===== src/rtl/pwm_compare_pkg.sv =====
// Shared definitions for the PWM compare stage: FSM state encoding,
// the default timebase width and a small state-decoding helper.
package pwm_compare_pkg;

   // Default timebase width; one PWM period is 2**width cycles.
   localparam int PWM_DEFAULT_WIDTH = 8;

   // Enable/disable sequencing states.
   //   IDLE  : output off, waiting for enable
   //   SYNC  : enable seen, waiting for the next period boundary
   //   RUN   : output active, enable high
   //   DRAIN : enable dropped, finishing the current period
   typedef enum logic [1:0] {
      IDLE  = 2'd0,
      SYNC  = 2'd1,
      RUN   = 2'd2,
      DRAIN = 2'd3
   } pwm_state_e;

   // True in the states where the compare result drives the output.
   function automatic logic state_drives_output(pwm_state_e s);
      return (s == RUN) || (s == DRAIN);
   endfunction

endpackage


===== src/rtl/pwm_duty_shadow.sv =====
// Duty staging for the PWM compare stage. A duty value enters a shadow
// register through a valid/ready handshake and moves to the active duty
// only on a period boundary, so a running period is never modified.
// duty_cur_o is the duty that governs the cycle being compared right now:
// on an applying boundary that is already the shadow value.
module pwm_duty_shadow
   import pwm_compare_pkg::*;
#(
   parameter int WIDTH = PWM_DEFAULT_WIDTH
) (
   input  logic             clk,
   input  logic             reset,
   input  logic             boundary_i,
   input  logic             duty_valid_i,
   input  logic [WIDTH-1:0] duty_data_i,
   output logic             duty_ready_o,
   output logic             pending_o,
   output logic [WIDTH-1:0] duty_cur_o
);

   logic [WIDTH-1:0] shadow_q, shadow_d;
   logic [WIDTH-1:0] active_q, active_d;
   logic             pending_q, pending_d;
   logic             accept;
   logic             apply;

   // Only one value may wait in the shadow; a second load stalls until
   // the boundary that consumes the first one.
   assign accept = duty_valid_i && !pending_q;
   assign apply  = boundary_i && pending_q;

   // Next-state for shadow, pending flag and active duty.
   always_comb begin
      shadow_d  = shadow_q;
      active_d  = active_q;
      pending_d = pending_q;
      // apply and accept are mutually exclusive (apply needs pending,
      // accept needs !pending), so a load taken on a boundary cycle
      // always waits for the following boundary.
      if (apply) begin
         active_d  = shadow_q;
         pending_d = 1'b0;
      end
      if (accept) begin
         shadow_d  = duty_data_i;
         pending_d = 1'b1;
      end
   end

   // Staging registers; reset also discards any load offered in that cycle.
   always_ff @(posedge clk) begin
      if (reset) begin
         shadow_q  <= '0;
         active_q  <= '0;
         pending_q <= 1'b0;
      end else begin
         shadow_q  <= shadow_d;
         active_q  <= active_d;
         pending_q <= pending_d;
      end
   end

   assign duty_cur_o   = apply ? shadow_q : active_q;
   assign pending_o    = pending_q;
   assign duty_ready_o = !pending_q;

endmodule


===== src/rtl/pwm_compare.sv =====
// PWM compare stage driven by an external free-running timebase.
// The output is high while count < duty, with duty changes and
// enable/disable taking effect only at period boundaries (count == 0).
// Optional build macro PWM_COMPARE_SEQ_CHECK_EN adds a timebase
// continuity check with a sticky seq_err flag; without it seq_err is 0.
module pwm_compare
   import pwm_compare_pkg::*;
#(
   parameter int WIDTH = PWM_DEFAULT_WIDTH
) (
   input  logic             clk,
   input  logic             reset,
   input  logic [WIDTH-1:0] count,
   input  logic             enable,
   input  logic             duty_valid,
   input  logic [WIDTH-1:0] duty_data,
   output logic             duty_ready,
   output logic             pending,
   output logic             pwm_out,
   output logic             period_tick,
   output logic             seq_err
);

   pwm_state_e       state_q, state_d;
   logic             pwm_q, pwm_d;
   logic             tick_q;
   logic             boundary;
   logic             seq_disc;
   logic [WIDTH-1:0] duty_cur;

   assign boundary = (count == '0);

   pwm_duty_shadow #(
      .WIDTH (WIDTH)
   ) u_duty_shadow (
      .clk          (clk),
      .reset        (reset),
      .boundary_i   (boundary),
      .duty_valid_i (duty_valid),
      .duty_data_i  (duty_data),
      .duty_ready_o (duty_ready),
      .pending_o    (pending),
      .duty_cur_o   (duty_cur)
   );

`ifdef PWM_COMPARE_SEQ_CHECK_EN
   logic [WIDTH-1:0] prev_count_q;
   logic [WIDTH-1:0] count_expect;
   logic             prev_valid_q;
   logic             seq_err_q;

   assign count_expect = prev_count_q + 1'b1;

   // A jump only matters while the output is being generated; in IDLE
   // and SYNC the next boundary re-aligns everything anyway.
   assign seq_disc = prev_valid_q && (count != count_expect)
                     && state_drives_output(state_q);

   // Track the previous timebase sample and latch discontinuities.
   always_ff @(posedge clk) begin
      if (reset) begin
         prev_count_q <= '0;
         prev_valid_q <= 1'b0;
         seq_err_q    <= 1'b0;
      end else begin
         prev_count_q <= count;
         prev_valid_q <= 1'b1;
         if (seq_disc) begin
            seq_err_q <= 1'b1;
         end
      end
   end

   assign seq_err = seq_err_q;
`else
   assign seq_disc = 1'b0;
   assign seq_err  = 1'b0;
`endif

   // Enable sequencing with whole-period granularity, plus output compare.
   always_comb begin
      state_d = state_q;
      case (state_q)
         IDLE: begin
            if (enable) begin
               state_d = SYNC;
            end
         end
         SYNC: begin
            if (!enable) begin
               state_d = IDLE;
            end else if (boundary) begin
               state_d = RUN;
            end
         end
         RUN: begin
            if (!enable) begin
               state_d = DRAIN;
            end
         end
         DRAIN: begin
            if (enable) begin
               state_d = RUN;
            end else if (boundary) begin
               state_d = IDLE;
            end
         end
         default: begin
            state_d = IDLE;
         end
      endcase
      // A broken timebase invalidates the current period: resynchronise
      // on the next boundary if still enabled.
      if (seq_disc) begin
         state_d = enable ? SYNC : IDLE;
      end
      // Decided from the next state so the first high cycle lines up with
      // the boundary that enters RUN and the last period of DRAIN completes.
      pwm_d = state_drives_output(state_d) && (count < duty_cur) && !seq_disc;
   end

   // FSM state and registered outputs.
   always_ff @(posedge clk) begin
      if (reset) begin
         state_q <= IDLE;
         pwm_q   <= 1'b0;
         tick_q  <= 1'b0;
      end else begin
         state_q <= state_d;
         pwm_q   <= pwm_d;
         tick_q  <= boundary;
      end
   end

   assign pwm_out     = pwm_q;
   assign period_tick = tick_q;

endmodule


===== config.mk =====
export PLATFORM = ihp-sg13g2
export DESIGN_NAME = pwm_compare
export DESIGN_NICKNAME = d
export VERILOG_FILES = /design/src/rtl/pwm_compare_pkg.sv /design/src/rtl/pwm_duty_shadow.sv /design/src/rtl/pwm_compare.sv
export SDC_FILE = /design/constraint.sdc
export NUM_CORES = 1
export LEC_CHECK = 0
export CELL_PAD_IN_SITES_DETAIL_PLACEMENT = 1
export CELL_PAD_IN_SITES_GLOBAL_PLACEMENT = 1
export CORE_UTILIZATION = 52
export CTS_CLUSTER_SIZE = 5
export DETAILED_ROUTE_END_ITERATION = 7
export DONT_BUFFER_PORTS = 1
export PLACE_DENSITY = 0.83
export SKIP_LAST_GASP = 1
export SLEW_MARGIN = 30
export SYNTH_ARGS = -nofsm -noshare
export SYNTH_HDL_FRONTEND = slang
export SYNTH_SLANG_ARGS = --single-unit

===== constraint.sdc =====
create_clock -name clk -period 2.5 [get_ports clk]
set_input_delay 0.25 -clock clk [delete_from_list [all_inputs] [get_ports clk]]
set_output_delay 0.25 -clock clk [all_outputs]
set_load 0.01 [all_outputs]

==> results.toml, run 1 <==
[run_status]
status = "complete, no violations"

[cts]
ctsResizeCount = 0
root_buffer = "buf_2"
cts.sinks = 21
clkLatencyLatePin_ns = 0.19
cts_max_level = 2
clk_pin_slew_ns = 0.07
clockBufferDepth = 2
tritoncts = "built"
cts_hold_buffers = 0
postCtsSetupRepairBufs = 0
cts_buffers = 5

[timing]
hold_viol = 0
worst_slack_ns = 1.205
report.final.setup_viol = 0
tightest_slew_ns = 0.3863
fin_crit_sh_pct = 51.80
fin_crit_ns = 1.295
rsz0062_at_grt = "false"
slew_violations = 0
finClkSkew_ns = 0.003912
max_freq_mhz = 772.2
drv_fanout = 0
setup_tns_ns = 0
slew_headroom_pct = 84.59

[die]
pin_count = 25
die_area_sq_um = 9449
tap_cells = 0
die_y_um = 97.21
chipWidth_um = 97.21
start_util_pct = 53.73
core_area_sq_um = 3745
row_count = 16

[critical_path]
critPathLaunch = "count[2]"
r2r_end = "pwm_out"
path_cells = "nor4_2 -> nand3_1 -> mux2_1 -> nor2b_1 -> a221oi_1 -> o21ai_1"
cpPeakStageDelay_ns = 0.39
timing.rr.start = "u_duty_shadow.pending_o"
crit_family = "simple AND/OR/NAND/NOR gates"
crit_buf_inv = 0
startpoint_type = "primary input"
crit_slowest_cell = "nand3_1"
path_max_fanout = 7
end_kind = "register"
endpoint = "pwm_out"
crit_arrival_ns = 1.36
reg2reg_depth = 5
crit_type = "primary input to register"
rrSetupSlack_ns = 1.21
cp.required_ns = 2.56
cp.depth = 6

[synthesis]
synth_most_common_cell = "dfrbpq_1"
ys_ff_latch = 21
yosysSeqAreaShare_pct = 51.13
synth_area_sq_um = 2012
synth_commonest_cells = "dfrbpq_1, nand2_1, nor2b_1, a21oi_1, mux2_1"
ys_warn_count = 1
yosysTopAreaCellShare_pct = 51.13
synth.distinct_cells = 25
synth_area_leaders = "dfrbpq_1, mux2_1, nand2_1"
syn_area_per_cell_sq_um = 16.91
synth_top_cell_by_area = "dfrbpq_1"
synthCells = 119
synth_flop_cell = "dfrbpq_1"

[final_layout]
diodes = 0
drive_above_1_share_pct = 6.338
areaGrowthSynthToFinish_pct = 7.574
fin_util_pct = 57.80
instances_no_fill = 142
final_nets = 161

[place]
dp.cells = 134
dpl.hpwl_um = 2802
gp_congestion = 0.4896
dp_slack_ns = 1.003
portBuffers = 0

[job]
cap_violations = 0

[routing]
first_iter_violations = 26
routedWlPerCell_um = 24.56
via_per_inst = 5.690
drt_wl_total_um = 3488
drc = 0
ant_nets = 0
num_vias = 808
firstDrtPassIters = 4

[power]
peakVddDrop_uv = 3208
p_per_area_nw_per_um2 = 279.0
p_leak_nw = 91.47
power_w = 0.0006039

[worst_hold_path]
hold_class = "primary input to register"

[global_route]
grt_first_pass_wirelength_um = 5428
gr-usage-all-layers_pct = 5.523
grt_max_degree = 21
antenna_found_initial = 0
grt_pass1_vias = 840
overflow = 0
-- layout by cell type (no fill, tap or decap) --
master / count
buf_2: 5
a22oi_1: 1
a221oi_1: 1
nand3_1: 3
tiehi: 21
mux2_2: 2
nor4_2: 2
nor3_1: 2
inv_1: 10
and3_1: 1
nor2_1: 5
nand4_1: 3
o21ai_1: 3
and2_1: 2
nand2_1: 19
xnor2_1: 1
a21oi_1: 10
nand3b_1: 2
nand2b_1: 7
nor2b_1: 11
tielo: 1
mux2_1: 9
dfrbpq_1: 21
-- per-stage QoR --
step / hold WS (ns) / cell area, sq um
floorplan: 0.2773 / 2157
detailed placement: 0.2902 / 2103
CTS: 0.09669 / 2165
global placement: 0.2807 / 2103
global route: 0.07214 / 2165
finish: 0.09967 / 2165
-- cell families (layout without fill, tap and decap cells) --
logic type	count (synthesis)	count (layout)	share of synthesized area, %
buf+inv	12	15	4.599
simple gates	57	57	25.61
flops	21	21	51.13
compound gates	15	15	7.122
mux	11	11	10.10
xor+xnor	1	1	0.7214
other cells	2	22	0.7214
-- area by class of cell --
type,count,area (sq um)
clock buffers,5,45.36
clock inverters,3,16.33
fillers,255,1580
inverters,7,38.10
multi-input cells,84,876.4
flip-flops and latches,21,1029
tie cells,22,159.7
-- power breakdown --
part / switching [W] / internal, W
registers: 0.00000449 / 0.000460
logic: 0.0000133 / 0.00000755
clock network: 0.0000744 / 0.0000437
-- state kept, by name, indices dropped and copies added (netlist names) --
signal	cells
u_duty_shadow.active_q	8
u_duty_shadow.shadow_q	8
state_q	2
period_tick	1
pwm_out	1
u_duty_shadow.pending_o	1
-- routing by layer --
layer,GRT usage (%),wire length [um]
Metal5,0,0
Metal4,0,90
Metal3,8.161,1459
Metal2,14.82,1938
-- worst register-to-register path: stages (launching register included) --
cell and delay (ns):
dfrbpq_1 0.28, nand3_1 0.37, mux2_1 0.23, nor2b_1 0.12
a221oi_1 0.05, o21ai_1 0.10
-- worst min path at each step --
stage                                         start                         to  slack [ns]  cells past startpoint
after floorplan           u_duty_shadow.shadow_q[5]  u_duty_shadow.shadow_q[5]        0.28                      2
after global placement    u_duty_shadow.shadow_q[6]  u_duty_shadow.shadow_q[6]        0.28                      2
after detailed placement  u_duty_shadow.shadow_q[6]  u_duty_shadow.shadow_q[6]        0.29                      2
after CTS                                     reset  u_duty_shadow.active_q[5]         0.1                      1
after global routing                          reset  u_duty_shadow.active_q[5]        0.07                      1
final                                         reset  u_duty_shadow.active_q[5]         0.1                      1
Note: power is estimated with default switching activity, not from simulation.
==> inputs of run 2 (changes only) <==
--- a/config.mk
+++ b/config.mk
@@ -5,13 +5,14 @@
 export SDC_FILE = /design/constraint.sdc
 export NUM_CORES = 1
 export LEC_CHECK = 0
+export ABC_AREA = 1
 export CELL_PAD_IN_SITES_DETAIL_PLACEMENT = 1
 export CELL_PAD_IN_SITES_GLOBAL_PLACEMENT = 1
-export CORE_UTILIZATION = 52
+export CORE_UTILIZATION = 42
 export CTS_CLUSTER_SIZE = 5
 export DETAILED_ROUTE_END_ITERATION = 7
 export DONT_BUFFER_PORTS = 1
-export PLACE_DENSITY = 0.83
+export PLACE_DENSITY = 0.73
 export SKIP_LAST_GASP = 1
 export SLEW_MARGIN = 30
 export SYNTH_ARGS = -nofsm -noshare
==> constraint.sdc (replaced) <==
create_clock -name clk -period 1.1 [get_ports clk]
set_input_delay 0.11 -clock clk [delete_from_list [all_inputs] [get_ports clk]]
set_output_delay 0.11 -clock clk [all_outputs]
set_load 0.01 [all_outputs]
==> run 2 against run 1 <==
Worst hold slack worse by 0.092 ns; largest cell class unchanged; register-to-register slack worse by 1.1 ns; synthesized area down 2.9%; critical path type is now register to register; power up 140%; first-iteration DRC count up 42%; highest routed layer unchanged; largest power group unchanged.
==> results.toml, run 2 <==
[run_status]
status = "complete, no violations"

[power]
p_leak_nw = 117.2
swShare_pct = 16.59
intPower_w = 0.001193
p_sw_w = 0.0002373
p_per_area_nw_per_um2 = 611.1
p_clk_share_pct = 19.3
p_comb_share_pct = 6.0
seqPwrFrac_pct = 74.7
peakVddDrop_uv = 6225
power_w = 0.001430

[worst_hold_path]
hold_class = "primary input to register"
min_path_cells = 2
holdPathEnd = "u_duty_shadow.shadow_q[6]"
min-delay-start = "duty_data[6]"

[synthesis]
synth-simple-area-share_pct = 24.33
synthXorXnorAreaFrac_pct = 0.7428
yosysSeqAreaShare_pct = 52.65
synth_commonest_cells = "dfrbpq_1, inv_1, nor2_1, o21ai_1, nand2_1"
synth_top_cell_by_area = "dfrbpq_1"
ys_ff_latch = 21
synth_compound_area_share_pct = 13.27
synth_comb_area_leader = "simple AND/OR/NAND/NOR gates"
synth_mux_area_share_pct = 0
yosysTopAreaCellShare_pct = 52.65
synth.distinct_cells = 21
synth_area_sq_um = 1954
synthCells = 131
synth_area_leaders = "dfrbpq_1, nor2_1, o21ai_1"
synth_flop_cell = "dfrbpq_1"
ys_warn_count = 1
synth_most_common_cell = "dfrbpq_1"
syn_area_per_cell_sq_um = 14.92

[timing]
whs_ns = 0.007545
fin_crit_ns = 1.022
finClkSkew_ns = 0.01133
setup_tns_ns = 0
tightest_slew_ns = 0.1679
hold_viol = 0
report.final.setup_viol = 0
slew_violations = 0
fin_crit_sh_pct = 92.95
slew_headroom_pct = 93.30
drv_fanout = 0
max_freq_mhz = 978.0

[global_route]
grt_max_degree = 12
grt_first_pass_wirelength_um = 5688
gr-usage-all-layers_pct = 5.022
grt_pass1_vias = 932
overflow = 0
antenna_found_initial = 0

[cts]
cts.sinks = 21
clk_pin_slew_ns = 0.07
root_buffer = "buf_2"
clockBufferDepth = 2
tritoncts = "built"
cts_max_level = 2
cts_buffers = 5
clkLatencyLatePin_ns = 0.21

[critical_path]
startpoint_type = "register"
reg2reg_depth = 10
path_common_cell = "nand2_2"
crit_type = "register to register"
crit_family = "simple AND/OR/NAND/NOR gates"
cpPeakStageDelay_ns = 0.21
path_max_fanout = 7
cp.required_ns = 1.20
end_kind = "register"
path_cells = "nand2_2 -> buf_1 -> o21ai_1 -> nor2_1 -> nor2_2 -> nand2_1 -> nand2_1 -> nand2_2 -> nand2_2 -> a21oi_2"
rrSetupSlack_ns = 0.08
crit_arrival_ns = 1.12
crit_slowest_cell = "dfrbpq_2"
timing.rr.start = "u_duty_shadow.pending_o"
crit_buf_inv = 1
r2r_end = "pwm_out"

[routing]
ant_nets = 0
drt_wl_total_um = 3745
via_per_inst = 5.085
first_iter_violations = 37
routedWlPerCell_um = 21.28
firstDrtPassIters = 4
num_vias = 895
drc = 0

[final_layout]
final-seq-area_sq_um = 1031
instances_no_fill = 176
areaGrowthSynthToFinish_pct = 19.78
layout_common_cells = "inv_1, tiehi, dfrbpq_1"
diodes = 0
final_common_cell = "inv_1"
drive_above_1_share_pct = 11.93
top_regs = "u_duty_shadow.active_q (8), u_duty_shadow.shadow_q (8), state_q (2)"
final_nets = 195
multi_input_area_sq_um = 749.3
fillers = 314

[die]
core_area_sq_um = 4349
chipWidth_um = 103.2
die_y_um = 103.2
row_count = 17
pin_count = 25
die_area_sq_um = 10650
start_util_pct = 44.93
tap_cells = 0

[place]
dpl.hpwl_um = 2795
dp.cells = 156
portBuffers = 0
gp_congestion = 0.4570

[job]
cap_violations = 0
==> run 2: worst max path at each step <==
stage | from | endpoint | slack [ns] | depth (start not counted)
final | u_duty_shadow.pending_o | pwm_out | 0.08 | 10
after CTS | u_duty_shadow.pending_o | pwm_out | 0.07 | 8
after global placement | count[5] | pwm_out | 0.01 | 13
after global routing | u_duty_shadow.pending_o | pwm_out | -0.007 | 10
after floorplan | count[5] | pwm_out | 0.06 | 13
after detailed placement | count[5] | pwm_out | -0.001 | 11
==> run 2: per-stage QoR <==
| step | setup slack (ns) | util [%] | cell area (sq um) |
|---|---|---|---|
| final | 0.07754 | 53.82 | 2341 |
| after global routing | -0.006956 | 53.82 | 2341 |
| after CTS | 0.06730 | 51.44 | 2237 |
| after detailed placement | -0.001265 | 48.89 | 2126 |
| after global placement | 0.01060 | 48.89 | 2126 |
| after floorplan | 0.05981 | - | 2099 |
==> run 2: logic make-up after synthesis <==
kind of cell,count (synthesis)
AND/OR/NAND/NOR,55
XOR/XNOR,1
other,2
flip-flops,21
buffers and inverters,25
AO/OA/AOI/OAI,27
==> run 2: power groups by stage <==
| stage | Clock [W] | Sequential, W | Combinational (W) |
|---|---|---|---|
| final | 0.000276 | 0.00107 | 0.0000860 |
| after detailed placement | 0 | 0.00109 | 0.0000608 |
| after CTS | 0.000281 | 0.00107 | 0.0000714 |
| after floorplan | 0 | 0.00109 | 0.0000494 |
| after global placement | 0 | 0.00109 | 0.0000588 |
| after global routing | 0.000313 | 0.00107 | 0.0000975 |
==> run 2: metal layers <==
layer	GRT usage, %	vias to the layer above	wire [um]
Metal2	13.46	396	2192
Metal4	0	0	23
Metal3	7.436	8	1529
Metal1	-	491	-
Metal5	0	-	0
==> run 2: layout make-up <==
class / count / area share [%]
flip-flops and latches: 21 / 44.03
multi-input cells: 83 / 32.02
repair buffers: 22 / 9.845
tie cells: 22 / 6.822
inverters: 20 / 4.651
clock buffers: 5 / 1.938
clock inverters: 3 / 0.6977
==> run 2: what timing repair did <==
action                     CTS  global route
resized for setup            0             1
hold buffers                 3             4
hold endpoints to repair    13             4
setup buffers                0             3
setup endpoints to repair    0             1
==> inputs of run 3 (changes only) <==
--- a/config.mk
+++ b/config.mk
@@ -6,12 +6,14 @@
 export NUM_CORES = 1
 export LEC_CHECK = 0
 export ABC_AREA = 1
+export ABC_CLOCK_PERIOD_IN_PS = 1100
 export CELL_PAD_IN_SITES_DETAIL_PLACEMENT = 1
 export CELL_PAD_IN_SITES_GLOBAL_PLACEMENT = 1
 export CORE_UTILIZATION = 42
 export CTS_CLUSTER_SIZE = 5
 export DETAILED_ROUTE_END_ITERATION = 7
 export DONT_BUFFER_PORTS = 1
+export HOLD_SLACK_MARGIN = 0.1
 export PLACE_DENSITY = 0.73
 export SKIP_LAST_GASP = 1
 export SLEW_MARGIN = 30
==> run 3 against run 2 <==
Sequential power about the same; via count grew 1.8%; clock skew rose by 0.00072 ns; setup slack improved by 0.021 ns; critical path type unchanged.
==> results.toml, run 3 (synthesized netlist as in run 2, its figures left out) <==
[run_status]
status = "complete, no violations"

[power]
peakVddDrop_uv = 7567
p_leak_nw = 111.7
power_w = 0.001448
p_per_area_nw_per_um2 = 585.7

[cts]
root_buffer = "buf_2"
cts_max_level = 2
clockBufferDepth = 2
cts_buffers = 5
cts.sinks = 21
tritoncts = "built"
clkLatencyLatePin_ns = 0.21
clk_pin_slew_ns = 0.07

[routing]
drt_wl_total_um = 3893
via_per_inst = 4.951
num_vias = 911
first_iter_violations = 38
routedWlPerCell_um = 21.16
ant_nets = 0
firstDrtPassIters = 4
drc = 0

[global_route]
grt_first_pass_wirelength_um = 6184
grt_max_degree = 13
gr-usage-all-layers_pct = 5.414
antenna_found_initial = 0
grt_pass1_vias = 1000
overflow = 0

[timing]
finClkSkew_ns = 0.01205
slew_violations = 0
hold_viol = 0
max_freq_mhz = 998.0
tightest_slew_ns = 0.1892
report.final.setup_viol = 0
slew_headroom_pct = 92.45
drv_fanout = 0
fin_crit_ns = 1.002
fin_crit_sh_pct = 91.09

[worst_hold_path]
min-delay-start = "count[4]"
min_path_cells = 5
hold_class = "primary input to register"
holdPathEnd = "pwm_out"

[place]
portBuffers = 0
dp.cells = 156
gp_congestion = 0.4570
dpl.hpwl_um = 2795
dpl_cell_area_sq_um = 2126

[critical_path]
reg2reg_depth = 11
end_kind = "register"
r2r_end = "pwm_out"
timing.rr.start = "u_duty_shadow.pending_o"
rrSetupSlack_ns = 0.1
startpoint_type = "register"
critPathLaunch = "u_duty_shadow.pending_o"
crit_type = "register to register"
path_max_fanout = 6
cp.required_ns = 1.19
crit_arrival_ns = 1.10

[final_layout]
final_nets = 203
diodes = 0
fillers = 308
fin_util_pct = 56.82
top_regs = "u_duty_shadow.active_q (8), u_duty_shadow.shadow_q (8), state_q (2)"
layout_common_cells = "inv_1, tiehi, dfrbpq_1"
multi_input_area_sq_um = 749.3
drive_above_1_share_pct = 11.41
instances_no_fill = 184
areaGrowthSynthToFinish_pct = 26.46
finalInstanceArea_sq_um = 2471
final_common_cell = "inv_1"
final-seq-area_sq_um = 1031

[die]
pin_count = 25
core_area_sq_um = 4349
row_count = 17
die_area_sq_um = 10650
tap_cells = 0
start_util_pct = 44.93
chipWidth_um = 103.2
die_y_um = 103.2

[job]
cap_violations = 0
## run 3: cell types whose count changed in the layout (fill, tap and decap cells not counted)
cell | before | now
dlygate4sd3_1 | 7 | 15
## run 3: timing repair
item | CTS | global route
gates resized for setup | 0 | 1
setup buffers | 0 | 3
endpoints found under the hold margin | 21 | 0
hold buffers | 15 | 0
setup endpoints to repair | 0 | 1
## run 3: worst max-delay path by stage
stage / endpoint
floorplan: pwm_out
global placement: pwm_out
detailed placement: pwm_out
CTS: pwm_out
global route: pwm_out
finish: pwm_out
## run 3: through the flow
stage          setup slack (ns)   TNS [ns]  hold slack [ns]
2_1_floorplan           0.05981          0           0.1774
3_3_place_gp            0.01060          0           0.1738
3_5_place_dp          -0.001265  -0.001265           0.1747
4_1_cts                 0.06629          0           0.1162
5_1_grt                -0.01947   -0.01947           0.1193
6_report                0.09804          0           0.1205
## run 3: area by class of cell
type	instances	share of cell area, %
Sequential cell	21	41.70
Multi-Input combinational cell	83	30.32
Timing Repair Buffer	30	14.61
Tie cell	22	6.461
Inverter	20	4.405
Clock buffer	5	1.836
Clock inverter	3	0.6608
## run 3: worst max-delay path: stages (launching register included)
cell and delay, ns:
dfrbpq_2 0.21, nand2_2 0.09, buf_1 0.10, nand2b_1 0.04
o21ai_1 0.08, nor2_1 0.09, nor2_2 0.04, nand2_1 0.04
nand2_1 0.06, nand2_2 0.04, nand2_2 0.05, a21oi_2 0.05
## run 3: power breakdown
group | switching (W) | internal (W)
clock network | 0.000178 | 0.0000993
registers | 0.0000106 | 0.00106
logic | 0.0000534 | 0.0000488
## run 3: layer usage
metal	share of wire (%)	routed length, um	global-route usage (%)	vias to the layer above
Metal2	60	2329	14.88	396
Metal4	0.80	31	0	0
Metal3	39	1531	7.742	8
Metal5	0	0	0	-
Metal1	-	-	-	507
